**config.mk**
```make
export PLATFORM = ihp-sg13g2
export DESIGN_NAME = ahb_slave_if_pipe
export DESIGN_NICKNAME = d
export VERILOG_FILES = /design/src/rtl/ahb_pkg.sv /design/src/rtl/ahb_slave_if_pipe_split_tracker.sv /design/src/rtl/ahb_slave_if_pipe.sv
export SDC_FILE = /design/constraint.sdc
export NUM_CORES = 1
export LEC_CHECK = 0
export CORE_MARGIN = 20
export CORE_UTILIZATION = 61
export CTS_CLUSTER_DIAMETER = 40
export DETAILED_ROUTE_END_ITERATION = 8
export DONT_BUFFER_PORTS = 1
export GPL_TIMING_DRIVEN = 0
export PLACE_DENSITY = 0.81
export SYNTH_ARGS = -nofsm -noshare
export SYNTH_HDL_FRONTEND = slang
export SYNTH_SLANG_ARGS = --single-unit
```
**constraint.sdc**
```tcl
create_clock -name hclk -period 1.2 [get_ports hclk]
set_clock_uncertainty 0.05 [all_clocks]
set_input_delay 0.24 -clock hclk [delete_from_list [all_inputs] [get_ports hclk]]
set_output_delay 0.24 -clock hclk [all_outputs]
set_load 0.02 [all_outputs]
```
**src/rtl/ahb_pkg.sv**
```systemverilog
`default_nettype none
// ============================================================================
// Module      : ahb_pkg
// Description : Shared AHB encodings and FSM state type for the slave
//               interface and its split tracker.
//               Contents:
//                 HTRANS_* - transfer type encodings
//                 HRESP_*  - response encodings
//                 ahb_state_t - slave FSM states
//                 clog2_min1 - ceil(log2(n)), never below 1
// Revision    : 1.0 - initial release
// ============================================================================
package ahb_pkg;

  localparam logic [1:0] HTRANS_IDLE   = 2'b00;
  localparam logic [1:0] HTRANS_BUSY   = 2'b01;
  localparam logic [1:0] HTRANS_NONSEQ = 2'b10;
  localparam logic [1:0] HTRANS_SEQ    = 2'b11;

  localparam logic [1:0] HRESP_OKAY  = 2'b00;
  localparam logic [1:0] HRESP_ERROR = 2'b01;
  localparam logic [1:0] HRESP_RETRY = 2'b10;  // reserved, never driven
  localparam logic [1:0] HRESP_SPLIT = 2'b11;

  typedef enum logic [1:0] {
    ST_IDLE = 2'b00,
    ST_DATA = 2'b01,
    ST_ERR2 = 2'b10,
    ST_SPL2 = 2'b11
  } ahb_state_t;

  // Master IDs need at least one bit even with a single master.
  function automatic int clog2_min1(input int n);
    return (n > 1) ? $clog2(n) : 1;
  endfunction

endpackage : ahb_pkg
`default_nettype wire

```
**src/rtl/ahb_slave_if_pipe_split_tracker.sv**
```systemverilog
`default_nettype none
// ============================================================================
// Module      : ahb_split_tracker
// Description : Holds the per-master pending SPLIT mask and produces the
//               one-cycle hsplit release pulse.
//               Ports:
//                 hclk, hresetn - clock, async active-low reset
//                 set_en        - record a split for set_id this cycle
//                 set_id        - master ID that was split
//                 resume        - back-end ready; release all pending masters
//                 hsplit        - registered release pulse, one bit per master
// Revision    : 1.0 - initial release
// ============================================================================
module ahb_split_tracker
  import ahb_pkg::*;
#(
  parameter  int NUM_MASTERS = 4,
  localparam int MASTER_W    = clog2_min1(NUM_MASTERS)
) (
  input  logic                   hclk,
  input  logic                   hresetn,
  input  logic                   set_en,
  input  logic [MASTER_W-1:0]    set_id,
  input  logic                   resume,
  output logic [NUM_MASTERS-1:0] hsplit
);

  logic [NUM_MASTERS-1:0] pending;
  logic [NUM_MASTERS-1:0] set_mask;

  for (genvar i = 0; i < NUM_MASTERS; i++) begin : g_set_dec
    assign set_mask[i] = set_en && (set_id == MASTER_W'(i));
  end

  // A split recorded in the same cycle as resume was not yet pending when
  // the back-end decided to resume, so it survives the release.
  always_ff @(posedge hclk or negedge hresetn) begin
    if (!hresetn) begin
      pending <= '0;
      hsplit  <= '0;
    end else if (resume) begin
      hsplit  <= pending;
      pending <= set_mask;
    end else begin
      hsplit  <= '0;
      pending <= pending | set_mask;
    end
  end

endmodule : ahb_split_tracker
`default_nettype wire

```
**src/rtl/ahb_slave_if_pipe.sv**
```systemverilog
`default_nettype none
// ============================================================================
// Module      : ahb_slave_if_pipe
// Description : Pipelined AHB slave interface. Captures the address phase,
//               runs a req/ack handshake with a generic back-end during the
//               data phase (wait states until ack), generates the two-cycle
//               ERROR and SPLIT responses and tracks split masters.
//               Optional macro AHB_SLV_TIMEOUT_EN adds a back-end watchdog
//               that forces ERROR after TIMEOUT_CYCLES unacked DATA cycles.
//               Ports:
//                 hclk, hresetn          - clock, async active-low reset
//                 hsel, haddr, hwrite,
//                 htrans, hwdata,
//                 hready_in, hmaster     - AHB fabric inputs
//                 hrdata, hready, hresp,
//                 hsplit                 - AHB slave outputs
//                 be_req, be_write,
//                 be_addr, be_wdata      - back-end request side
//                 be_ack, be_rdata,
//                 be_error, be_split,
//                 be_resume              - back-end response side
// Revision    : 1.0 - initial release
// ============================================================================
module ahb_slave_if_pipe
  import ahb_pkg::*;
#(
  parameter  int ADDR_W         = 32,
  parameter  int DATA_W         = 32,
  parameter  int NUM_MASTERS    = 4,
  parameter  int TIMEOUT_CYCLES = 256,
  localparam int MASTER_W       = clog2_min1(NUM_MASTERS)
) (
  input  logic                   hclk,
  input  logic                   hresetn,
  input  logic                   hsel,
  input  logic [ADDR_W-1:0]      haddr,
  input  logic                   hwrite,
  input  logic [1:0]             htrans,
  input  logic [DATA_W-1:0]      hwdata,
  input  logic                   hready_in,
  input  logic [MASTER_W-1:0]    hmaster,
  output logic [DATA_W-1:0]      hrdata,
  output logic                   hready,
  output logic [1:0]             hresp,
  output logic [NUM_MASTERS-1:0] hsplit,
  output logic                   be_req,
  output logic                   be_write,
  output logic [ADDR_W-1:0]      be_addr,
  output logic [DATA_W-1:0]      be_wdata,
  input  logic                   be_ack,
  input  logic [DATA_W-1:0]      be_rdata,
  input  logic                   be_error,
  input  logic                   be_split,
  input  logic                   be_resume
);

  ahb_state_t          state;
  ahb_state_t          next_state;
  logic [MASTER_W-1:0] master_q;
  logic                accept;
  logic                capture;
  logic                split_set;
  logic                timeout;

  assign accept = hsel && hready_in &&
                  ((htrans == HTRANS_NONSEQ) || (htrans == HTRANS_SEQ));

  // Only take a new address phase when this slave is also ending the
  // previous data phase, so a stray hready_in cannot corrupt a stalled
  // transfer's latched address.
  assign capture = accept && hready;

  assign be_wdata = hwdata;

`ifdef AHB_SLV_TIMEOUT_EN
  localparam int TO_W = $clog2(TIMEOUT_CYCLES + 1);

  logic [TO_W-1:0] wait_cnt;

  always_ff @(posedge hclk or negedge hresetn) begin
    if (!hresetn) begin
      wait_cnt <= '0;
    end else if ((state == ST_DATA) && !be_ack && !timeout) begin
      wait_cnt <= wait_cnt + TO_W'(1);
    end else begin
      wait_cnt <= '0;
    end
  end

  assign timeout = (state == ST_DATA) && (wait_cnt == TO_W'(TIMEOUT_CYCLES));
`else
  assign timeout = 1'b0;

  // TIMEOUT_CYCLES stays in the parameter list so both builds share one
  // instantiation interface; nothing depends on it here.
  if (TIMEOUT_CYCLES < 1) begin : g_timeout_unused
  end
`endif

  always_ff @(posedge hclk or negedge hresetn) begin
    if (!hresetn) begin
      state <= ST_IDLE;
    end else begin
      state <= next_state;
    end
  end

  always_ff @(posedge hclk or negedge hresetn) begin
    if (!hresetn) begin
      be_addr  <= '0;
      be_write <= 1'b0;
      master_q <= '0;
    end else if (capture) begin
      be_addr  <= haddr;
      be_write <= hwrite;
      master_q <= hmaster;
    end
  end

  always_comb begin
    next_state = state;
    hready     = 1'b1;
    hresp      = HRESP_OKAY;
    hrdata     = '0;
    be_req     = 1'b0;
    split_set  = 1'b0;

    case (state)
      ST_IDLE: begin
        if (accept) next_state = ST_DATA;
      end

      ST_DATA: begin
        if (timeout) begin
          // Watchdog expiry: behave as a back-end error, drop the request
          // and ignore any late ack.
          hready     = 1'b0;
          hresp      = HRESP_ERROR;
          next_state = ST_ERR2;
        end else begin
          be_req = 1'b1;
          hready = 1'b0;
          if (be_ack) begin
            if (be_error) begin
              hresp      = HRESP_ERROR;
              next_state = ST_ERR2;
            end else if (be_split) begin
              hresp      = HRESP_SPLIT;
              split_set  = 1'b1;
              next_state = ST_SPL2;
            end else begin
              hready     = 1'b1;
              if (!be_write) hrdata = be_rdata;
              next_state = accept ? ST_DATA : ST_IDLE;
            end
          end
        end
      end

      ST_ERR2: begin
        hresp      = HRESP_ERROR;
        next_state = accept ? ST_DATA : ST_IDLE;
      end

      ST_SPL2: begin
        hresp      = HRESP_SPLIT;
        next_state = accept ? ST_DATA : ST_IDLE;
      end

      default: begin
        next_state = ST_IDLE;
      end
    endcase
  end

  ahb_split_tracker #(
    .NUM_MASTERS (NUM_MASTERS)
  ) u_split_tracker (
    .hclk    (hclk),
    .hresetn (hresetn),
    .set_en  (split_set),
    .set_id  (master_q),
    .resume  (be_resume),
    .hsplit  (hsplit)
  );

endmodule : ahb_slave_if_pipe
`default_nettype wire

```
==> flow_summary_export.csv, run 1 <==
group,metric,value,unit
hold_path,hold_path_class,"in -> reg",
clock_tree,clk_pin_slew,0.04,ns
power_and_ir_drop,p_sw,747,uW
cells_and_area,layout_common_cells,"dfrbpq_1, buf_1, mux2_1",
floorplanning,die_w,119,um
floorplanning,core.rowCount,20,
clock_tree,clkLatencyLatePin,0.21,ns
power_and_ir_drop,vdd_ir_drop_max,7430,uV
worst_setup_path,critPathMostFrequentCell,"buf_8",
detailed_routing,drt_wl_total,9.85,mm
grt,grt_max_degree,46,
power_and_ir_drop,intPower,2.93,mW
placed_design,gp_congestion,0.763,
synth,synth_top_cell_area_share,0.573,
clock_tree,cts_buffers,9,
cells_and_area,mostFrequentLayoutCell,"dfrbpq_1",
power_and_ir_drop,power.leakage,143,nW
floorplanning,initial_core_util,0.642,
sta,tightest_slew,0.278,ns
grt,grt_use_total,0.0905,
synth,yosysSeqAreaShare,0.573,
power_and_ir_drop,pwr-share-seq,0.745,
placed_design,place_hpwl,8.56,mm
sta,fanout_violations,0,
cells_and_area,fin_nets,320,
worst_setup_path,crit_path_top_delay_cell,"dfrbpq_2",
worst_setup_path,reg2reg_slack,-0.03,ns
detailed_routing,vias_per_cell,6.24,
sta,fin_ws,-0.146,ns
clock_tree,root_buffer,"buf_4",
power_and_ir_drop,pwr_density_cell,849,nW/um^2
detailed_routing,vias,1323,
sta,fin_crit,1.35,ns
worst_setup_path,critPathKind,"reg -> out",
placed_design,pre_cts_ws,-0.154,ns
outcome,violations,"setup timing",
synth,synth_top_area_cell,"dfrbpq_1",
clock_tree,ctsHoldBuffers,0,
sta,setup_viol,49,
cells_and_area,layout-drive-gt1-share,0.307,
floorplanning,ios,214,
detailed_routing,wl_metal4,85,um
sta,finalMaxSlewViolations,0,
synth,syn_area_per_cell,20.8,um^2
placed_design,portBuffers,0,
worst_setup_path,start_kind,"register",
sta,finalHoldViolCount,0,
worst_setup_path,crit_arrival,1.06,ns
synth,ys_ff_latch,45,
sta,clock.fmax,743,MHz
power_and_ir_drop,combPwrFrac,0.099,
synth,ys_warn_count,1,
detailed_routing,wl_per_cell,46.4,um
floorplanning,core_area,5990,um^2
grt,grt_pass1_vias,1342,
worst_setup_path,r2r-start,"state[0]",
clock_tree,ctsLongestPathBuffers,2,
detailed_routing,drtIter0Drc,56,
grt,grt-ovfl-total,0,
power_and_ir_drop,clockPowerShare,0.157,
clock_tree,cts.sinks,45,
sta,relSlewSlack,0.889,
placed_design,place_inst,188,
cells_and_area,num_antenna_cells,0,
clock_tree,htreeDepth,3,
worst_setup_path,crit_buf_inv,3,
sta,rsz0062_at_grt,"true",
synth,synth_area_leaders,"dfrbpq_1, mux2_1, and2_1",
synth,yosysUniqueCellTypes,21,
detailed_routing,drc,0,
placed_design,place_area,3870,um^2
cells_and_area,fin_area,4330,um^2
worst_setup_path,critPathTopFamily,"simple AND/OR/NAND/NOR gates",
worst_setup_path,max_stage_delay,0.19,ns
detailed_routing,metal3_length,4.40,mm
floorplanning,die-area,14300,um^2
job,maxCapViolCount,0,
detailed_routing,wl_metal2,5.36,mm
floorplanning,die_h,119,um
outcome,status,"finished, violations left",
floorplanning,tap_cells,0,
clock_tree,cts_tree,"done",
sta,finalCritPeriodShare,1.12,
detailed_routing,highest_layer,"Metal4",
detailed_routing,firstDrtPassIters,4,
detailed_routing,drtAntennaViolNets,0,
worst_setup_path,startpoint,"state[0]",
worst_setup_path,crit_chain,"nand2_2 -> nor4_2 -> buf_8 -> buf_8 -> buf_16 -> and2_2",
worst_setup_path,worst_setup_path_end_kind,"primary output",
worst_setup_path,required,0.91,ns
synth,synth_area,3840,um^2
power_and_ir_drop,finalPower,3.67,mW
hold_path,min_from,"be_resume",
cells_and_area,syn2layout_area_growth,12.5,%
grt,antenna_found_initial,0,
cells_and_area,layout.cells.non_filler,212,
grt,grt_pass1_wl,13.1,mm
sta,hold_ws,0.0605,ns
power_and_ir_drop,sw_frac_of_total,0.203,
synth,synthesis.nets,294,
worst_setup_path,critical_path.max_fanout,8,
synth,syn_inst,185,
==> power by group through the flow <==
stage / Clock [mW] / Sequential [mW] / Combinational, mW
3_3_place_gp: 0 / 2.76 / 0.325
6_report: 0.575 / 2.74 / 0.362
3_5_place_dp: 0 / 2.77 / 0.342
5_1_grt: 0.633 / 2.77 / 0.387
4_1_cts: 0.592 / 2.75 / 0.343
2_1_floorplan: 0 / 2.69 / 0.298
==> layer usage <==
metal | track usage | vias to the layer above
Metal3 | 0.143 | 20
Metal4 | 0 | 0
Metal5 | 0 | -
Metal2 | 0.230 | 639
Metal1 | - | 664
==> kinds of logic (layout without fill, tap and decap cells) <==
group,Yosys count,in the layout,synth area share
DFF,45,45,0.573
buffers and inverters,42,69,0.108
muxes,35,35,0.165
and+or+nand+nor,55,55,0.134
AOI/OAI and AO/OA,8,8,0.0203
==> final cells by class <==
cell class / instances / area (um^2)
flip-flops and latches: 45 / 2210
fillers: 243 / 1660
plain buffers: 39 / 397
clock inverters: 3 / 16.3
clock buffers: 9 / 131
inverters: 3 / 16.3
multi-input cells: 98 / 1310
repair buffers: 15 / 249
==> worst reg2reg max path: cells and delay by family, from the launching register on <==
family | cells | stage delay [ns]
buf+inv | 4 | 0.37
flops | 1 | 0.19
compound gates | 1 | 0.12
mux | 1 | 0.14
simple gates | 1 | 0.24
==> cells in the mapped netlist <==
master,number
dfrbpq_1,45
and2_1,36
mux2_1,35
buf_1,32
buf_8,7
nand2b_1,5
o21ai_1,5
inv_1,3
nand2_1,3
nor2_1,2
nor2b_1,2
a21o_1,1
a21oi_1,1
a22oi_1,1
and3_1,1
nand2_2,1
nand3_1,1
nor2b_2,1
nor4_1,1
nor4_2,1
or2_1,1
==> what timing repair did <==
action | CTS | global route
setup endpoints to repair | 57 | 51
resized for setup | 38 | 19
setup buffers | 1 | 8
pin swaps | 19 | 18
gates cloned | 0 | 0
==> final timing paths <==
path,endpoint,cells past startpoint
worst max-delay path,hrdata[30],6
worst min-delay path,u_split_tracker.hsplit[2],1
worst max register to register,be_addr[19],7
worst min register to register,u_split_tracker.hsplit[0],1
max in group asynchronous,u_split_tracker.hsplit[3],0
min in group asynchronous,be_addr[3],0
==> sequential cells by signal, indices dropped and copies added, names as in the netlist <==
signal	flops
state	2
u_split_tracker.pending	4
be_addr	32
be_write	1
master_q	2
u_split_tracker.hsplit	4
==> through the flow <==
stage | TNS, ns | utilization
2_1_floorplan | 0 | -
3_3_place_gp | -1.61 | 0.642
3_5_place_dp | -5.44 | 0.646
4_1_cts | -1.34 | 0.687
5_1_grt | -7.09 | 0.722
6_report | -4.25 | 0.722
(Power assumes the default switching activity.)
==> inputs of run 2 (changes only) <==
--- a/constraint.sdc
+++ b/constraint.sdc
@@ -3,3 +3,3 @@
 set_input_delay 0.24 -clock hclk [delete_from_list [all_inputs] [get_ports hclk]]
 set_output_delay 0.24 -clock hclk [all_outputs]
-set_load 0.02 [all_outputs]
+set_load 0.05 [all_outputs]
==> flow_summary_export.csv, run 2 (same netlist as run 1, synthesis figures left out) <==
group,metric,value,unit
outcome,status,"finished, violations left",
outcome,violations,"setup timing",
floorplanning,ios,214,
placed_design,portBuffers,0,
sta,finalHoldViolCount,0,
hold_path,hold_path_class,"in -> reg",
detailed_routing,drt_wl_total,10.1,mm
power_and_ir_drop,combPwrFrac,0.119,
cells_and_area,num_antenna_cells,0,
power_and_ir_drop,power.leakage,137,nW
worst_setup_path,crit_chain,"nand2_2 -> nor4_2 -> buf_8 -> buf_8 -> buf_16 -> and2_2",
cells_and_area,seqCellArea,2210,um^2
cells_and_area,fin_area,4570,um^2
cells_and_area,multi_input_area,1310,um^2
detailed_routing,vias_per_cell,6.32,
cells_and_area,utilization,0.762,
power_and_ir_drop,clockPowerShare,0.144,
detailed_routing,drc,0,
grt,grt_pass1_vias,1318,
floorplanning,die_h,119,um
clock_tree,cts_buffers,9,
clock_tree,ctsLongestPathBuffers,2,
cells_and_area,fin_nets,322,
clock_tree,ctsHoldBuffers,0,
cells_and_area,regMostFlops,"be_addr",
power_and_ir_drop,finalPower,4.13,mW
sta,fanout_violations,0,
sta,tightest_slew,0.548,ns
sta,hold_ws,0.0554,ns
floorplanning,core.rowCount,20,
clock_tree,clk_pin_slew,0.04,ns
floorplanning,die-area,14300,um^2
floorplanning,core_area,5990,um^2
sta,fin_crit,1.39,ns
worst_setup_path,critical_path.max_fanout,8,
power_and_ir_drop,p_sw,1.17,mW
placed_design,place_hpwl,8.52,mm
clock_tree,cts_tree,"done",
worst_setup_path,crit_path_top_delay_cell,"dfrbpq_2",
cells_and_area,layout_common_cells,"dfrbpq_1, buf_1, mux2_1",
sta,setup_viol,64,
cells_and_area,syn2layout_area_growth,18.7,%
worst_setup_path,critPathMostFrequentCell,"buf_8",
clock_tree,cts.sinks,45,
worst_setup_path,critPathKind,"reg -> out",
floorplanning,die_w,119,um
cells_and_area,largestRegisters,"be_addr: 32 flops, u_split_tracker.hsplit: 4 flops, u_split_tracker.pending: 4 flops",
worst_setup_path,max_stage_delay,0.20,ns
cells_and_area,fill_cells,221,
cells_and_area,largest_register_ff_count,32,
detailed_routing,drtIter0Drc,70,
placed_design,pre_cts_ws,-0.218,ns
sta,finalCritPeriodShare,1.16,
placed_design,place_area,3920,um^2
power_and_ir_drop,vdd_ir_drop_max,5460,uV
power_and_ir_drop,pwr-share-seq,0.737,
floorplanning,tap_cells,0,
job,maxCapViolCount,0,
clock_tree,htreeDepth,3,
detailed_routing,vias,1352,
power_and_ir_drop,pwr_density_cell,904,nW/um^2
sta,clock.fmax,720,MHz
clock_tree,root_buffer,"buf_4",
sta,finalMaxSlewViolations,0,
power_and_ir_drop,sw_frac_of_total,0.284,
floorplanning,initial_core_util,0.642,
detailed_routing,wl_per_cell,47.4,um
grt,grt_max_degree,46,
detailed_routing,drtAntennaViolNets,0,
worst_setup_path,crit_arrival,1.10,ns
cells_and_area,layout-drive-gt1-share,0.313,
worst_setup_path,start_kind,"register",
grt,grt_use_total,0.0866,
detailed_routing,firstDrtPassIters,4,
worst_setup_path,worst_setup_path_end_kind,"primary output",
worst_setup_path,crit_buf_inv,3,
placed_design,gp_congestion,0.740,
clock_tree,clkLatencyLatePin,0.21,ns
worst_setup_path,critPathTopFamily,"simple AND/OR/NAND/NOR gates",
sta,rsz0062_at_grt,"true",
power_and_ir_drop,intPower,2.95,mW
sta,relSlewSlack,0.782,
grt,grt_pass1_wl,12.9,mm
grt,antenna_found_initial,0,
grt,grt-ovfl-total,0,
sta,fin_ws,-0.190,ns
cells_and_area,mostFrequentLayoutCell,"dfrbpq_1",
worst_setup_path,required,0.91,ns
## run 2: changes by cell type in the layout (fill, tap and decap cells not counted), sizes merged
cell / before / now
buf: 63 / 65
## run 2: routing by layer
metal / part of all wire / wire length [um] / up-vias / global-route usage
Metal5: 0 / 0 / - / 0
Metal2: 0.54 / 5510 / 675 / 0.219
Metal3: 0.45 / 4590 / 8 / 0.137
Metal1: - / - / 669 / -
Metal4: 0.0048 / 49 / 0 / 0
## run 2: final cells by class
| cell class | count | area share |
|---|---|---|
| clock inverter | 3 | 0.00358 |
| multi-input combinational | 98 | 0.286 |
| clock buffer | 9 | 0.0286 |
| inverter | 3 | 0.00358 |
| timing repair buffer | 17 | 0.0926 |
| sequential | 45 | 0.484 |
| buffer | 39 | 0.101 |
## run 2: final timing paths
kind | cells past startpoint | slack (ns) | end | start
worst max-delay path | 6 | -0.19 | hrdata[15] | state[0]
worst min register to register | 1 | 0.23 | u_split_tracker.hsplit[3] | u_split_tracker.pending[3]
worst min-delay path | 1 | 0.06 | u_split_tracker.hsplit[2] | be_resume
worst max register to register | 6 | -0.05 | be_addr[27] | state[0]
min in group asynchronous | 0 | 0.07 | be_addr[0] | hresetn
max in group asynchronous | 0 | 1.00 | be_addr[7] | hresetn
## run 2: power groups by stage
| stage | Combinational (mW) | Sequential (mW) | Clock (mW) |
|---|---|---|---|
| floorplan | 0.387 | 2.99 | 0 |
| global placement | 0.420 | 3.06 | 0 |
| detailed placement | 0.435 | 3.07 | 0 |
| CTS | 0.443 | 3.05 | 0.601 |
| global route | 0.516 | 3.07 | 0.650 |
| finish | 0.490 | 3.04 | 0.593 |
## run 2: what timing repair did
item | in CTS | in global routing
pin swaps | 5 | 9
setup endpoints to repair | 61 | 65
setup buffers | 1 | 10
gates resized for setup | 11 | 27
cloned | 0 | 0
## run 2: stage by stage
step | cells | TNS (ns)
finish | 214 | -6.39
global route | 214 | -10.22
CTS | 201 | -6.35
detailed placement | 188 | -9.84
global placement | 185 | -4.30
floorplan | 185 | -2.12
==> inputs of run 3 (changes only) <==
CORE_UTILIZATION = 63   (was 61)
CTS_BUF_LIST = sg13g2_buf_2 sg13g2_buf_4 sg13g2_buf_8   (was default)
PLACE_DENSITY = 0.83   (was 0.81)
==> flow_summary_export.csv, run 3 (same netlist as run 1, synthesis figures left out) <==
group,metric,value,unit
sta,rsz0062_at_grt,"true",
cells_and_area,mostFrequentLayoutCell,"dfrbpq_1",
floorplanning,core.rowCount,19,
grt,grt-ovfl-total,0,
power_and_ir_drop,finalPower,4.13,mW
floorplanning,ios,214,
clock_tree,ctsLongestPathBuffers,2,
placed_design,place_area,3920,um^2
clock_tree,htreeDepth,3,
worst_setup_path,crit_chain,"nand2_2 -> nor4_2 -> buf_8 -> buf_8 -> buf_16 -> and2_2",
worst_setup_path,required,0.91,ns
grt,grt_use_total,0.0963,
cells_and_area,largestRegisters,"be_addr: 32 flops, u_split_tracker.hsplit: 4 flops, u_split_tracker.pending: 4 flops",
power_and_ir_drop,pwr_density_cell,902,nW/um^2
sta,tns,-7.38,ns
cells_and_area,utilization,0.820,
detailed_routing,wl_metal2,5.76,mm
placed_design,gp_congestion,0.845,
cells_and_area,layout_common_cells,"dfrbpq_1, buf_1, mux2_1",
clock_tree,ctsHoldBuffers,0,
placed_design,place_inst,188,
outcome,violations,"setup timing",
sta,fanout_violations,0,
sta,clock.fmax,714,MHz
sta,fin_crit,1.40,ns
cells_and_area,fill_cells,174,
detailed_routing,vias,1354,
outcome,status,"finished, violations left",
clock_tree,cts_tree,"done",
floorplanning,core_area,5580,um^2
worst_setup_path,crit_buf_inv,3,
detailed_routing,wl_metal4,57,um
worst_setup_path,critical_path.max_fanout,8,
detailed_routing,vias_per_cell,6.39,
cells_and_area,fin_nets,320,
worst_setup_path,start_kind,"register",
placed_design,pre_cts_ws,-0.264,ns
sta,hold_ws,0.0504,ns
cells_and_area,num_antenna_cells,0,
power_and_ir_drop,power.leakage,115,nW
hold_path,hold_path_class,"in -> reg",
cells_and_area,layout-drive-gt1-share,0.321,
grt,grt_pass1_vias,1343,
sta,setup_viol,63,
cells_and_area,largest_register_ff_count,32,
worst_setup_path,critPathMostFrequentCell,"buf_8",
grt,grt_max_degree,46,
sta,tightest_slew,0.572,ns
cells_and_area,regMostFlops,"be_addr",
worst_setup_path,critPathTopFamily,"simple AND/OR/NAND/NOR gates",
cells_and_area,layout.cells.non_filler,212,
sta,finalMaxSlewViolations,0,
clock_tree,cts.sinks,45,
job,maxCapViolCount,0,
power_and_ir_drop,vdd_ir_drop_max,6680,uV
placed_design,portBuffers,0,
worst_setup_path,critPathKind,"reg -> out",
grt,grt_pass1_wl,13.8,mm
grt,antenna_found_initial,0,
floorplanning,die_h,118,um
clock_tree,clkLatencyLatePin,0.22,ns
sta,finalCritPeriodShare,1.17,
detailed_routing,highest_layer,"Metal4",
sta,relSlewSlack,0.772,
worst_setup_path,worst_setup_path_end_kind,"primary output",
cells_and_area,fin_area,4580,um^2
floorplanning,initial_core_util,0.688,
worst_setup_path,crit_path_top_delay_cell,"dfrbpq_2",
sta,finalHoldViolCount,0,
detailed_routing,drt_wl_total,10.7,mm
cells_and_area,syn2layout_area_growth,19.1,%
worst_setup_path,crit_arrival,1.11,ns
floorplanning,tap_cells,0,
detailed_routing,drc,0,
clock_tree,clk_pin_slew,0.04,ns
clock_tree,root_buffer,"buf_4",
sta,fin_ws,-0.200,ns
floorplanning,die_w,118,um
detailed_routing,drtAntennaViolNets,0,
worst_setup_path,max_stage_delay,0.20,ns
clock_tree,cts_buffers,9,
floorplanning,die-area,14000,um^2
detailed_routing,drtIter0Drc,55,
detailed_routing,firstDrtPassIters,4,
detailed_routing,wl_per_cell,50.5,um
detailed_routing,metal3_length,4.89,mm
placed_design,place_hpwl,8.99,mm
run 3: cell count changes in the layout (fill, tap and decap cells not counted):
cell	previous run	this run
buf_1	40	37
buf_16	10	11
buf_4	9	10
buf_8	6	5
run 3: timing repair:
| item | in CTS | in global routing |
|---|---|---|
| setup endpoints to repair | 65 | 65 |
| gates resized for setup | 11 | 29 |
| pin swaps | 6 | 9 |
| setup buffers | 2 | 7 |
run 3: layout make-up:
cell class | instances | area [um^2] | area share
buffer | 39 | 484 | 0.106
multi-input combinational | 98 | 1310 | 0.285
clock inverter | 3 | 16.3 | 0.00357
sequential | 45 | 2210 | 0.483
timing repair buffer | 15 | 415 | 0.0907
inverter | 3 | 16.3 | 0.00357
clock buffer | 9 | 131 | 0.0285
run 3: path summary, 6_finish.rpt:
path	to	depth (start not counted)	slack (ns)	from
setup / recovery	hrdata[16]	6	-0.20	state[0]
hold / removal	u_split_tracker.hsplit[2]	1	0.05	be_resume
setup reg to reg	be_addr[11]	6	-0.07	state[0]
hold reg to reg	u_split_tracker.hsplit[0]	1	0.23	u_split_tracker.pending[0]
max in group asynchronous	be_addr[2]	0	1.00	hresetn
min in group asynchronous	be_addr[31]	0	0.06	hresetn
run 3: power breakdown:
part | switching [mW] | internal, mW | total, mW
clock | 0.307 | 0.283 | 0.590
sequential | 0.623 | 2.42 | 3.05
combinational | 0.242 | 0.253 | 0.494
total | 1.17 | 2.96 | 4.13
run 3: routing by layer:
layer | up-vias | track usage
Metal4 | 0 | 0
Metal1 | 664 | -
Metal2 | 676 | 0.238
Metal3 | 14 | 0.157
Metal5 | - | 0
run 3: worst register-to-register path: cells and delay by family (launching register included):
| kind | cells | stage delay (ns) |
|---|---|---|
| flops | 1 | 0.20 |
| buf+inv | 3 | 0.29 |
| simple gates | 1 | 0.33 |
| compound gates | 1 | 0.15 |
| mux | 1 | 0.14 |
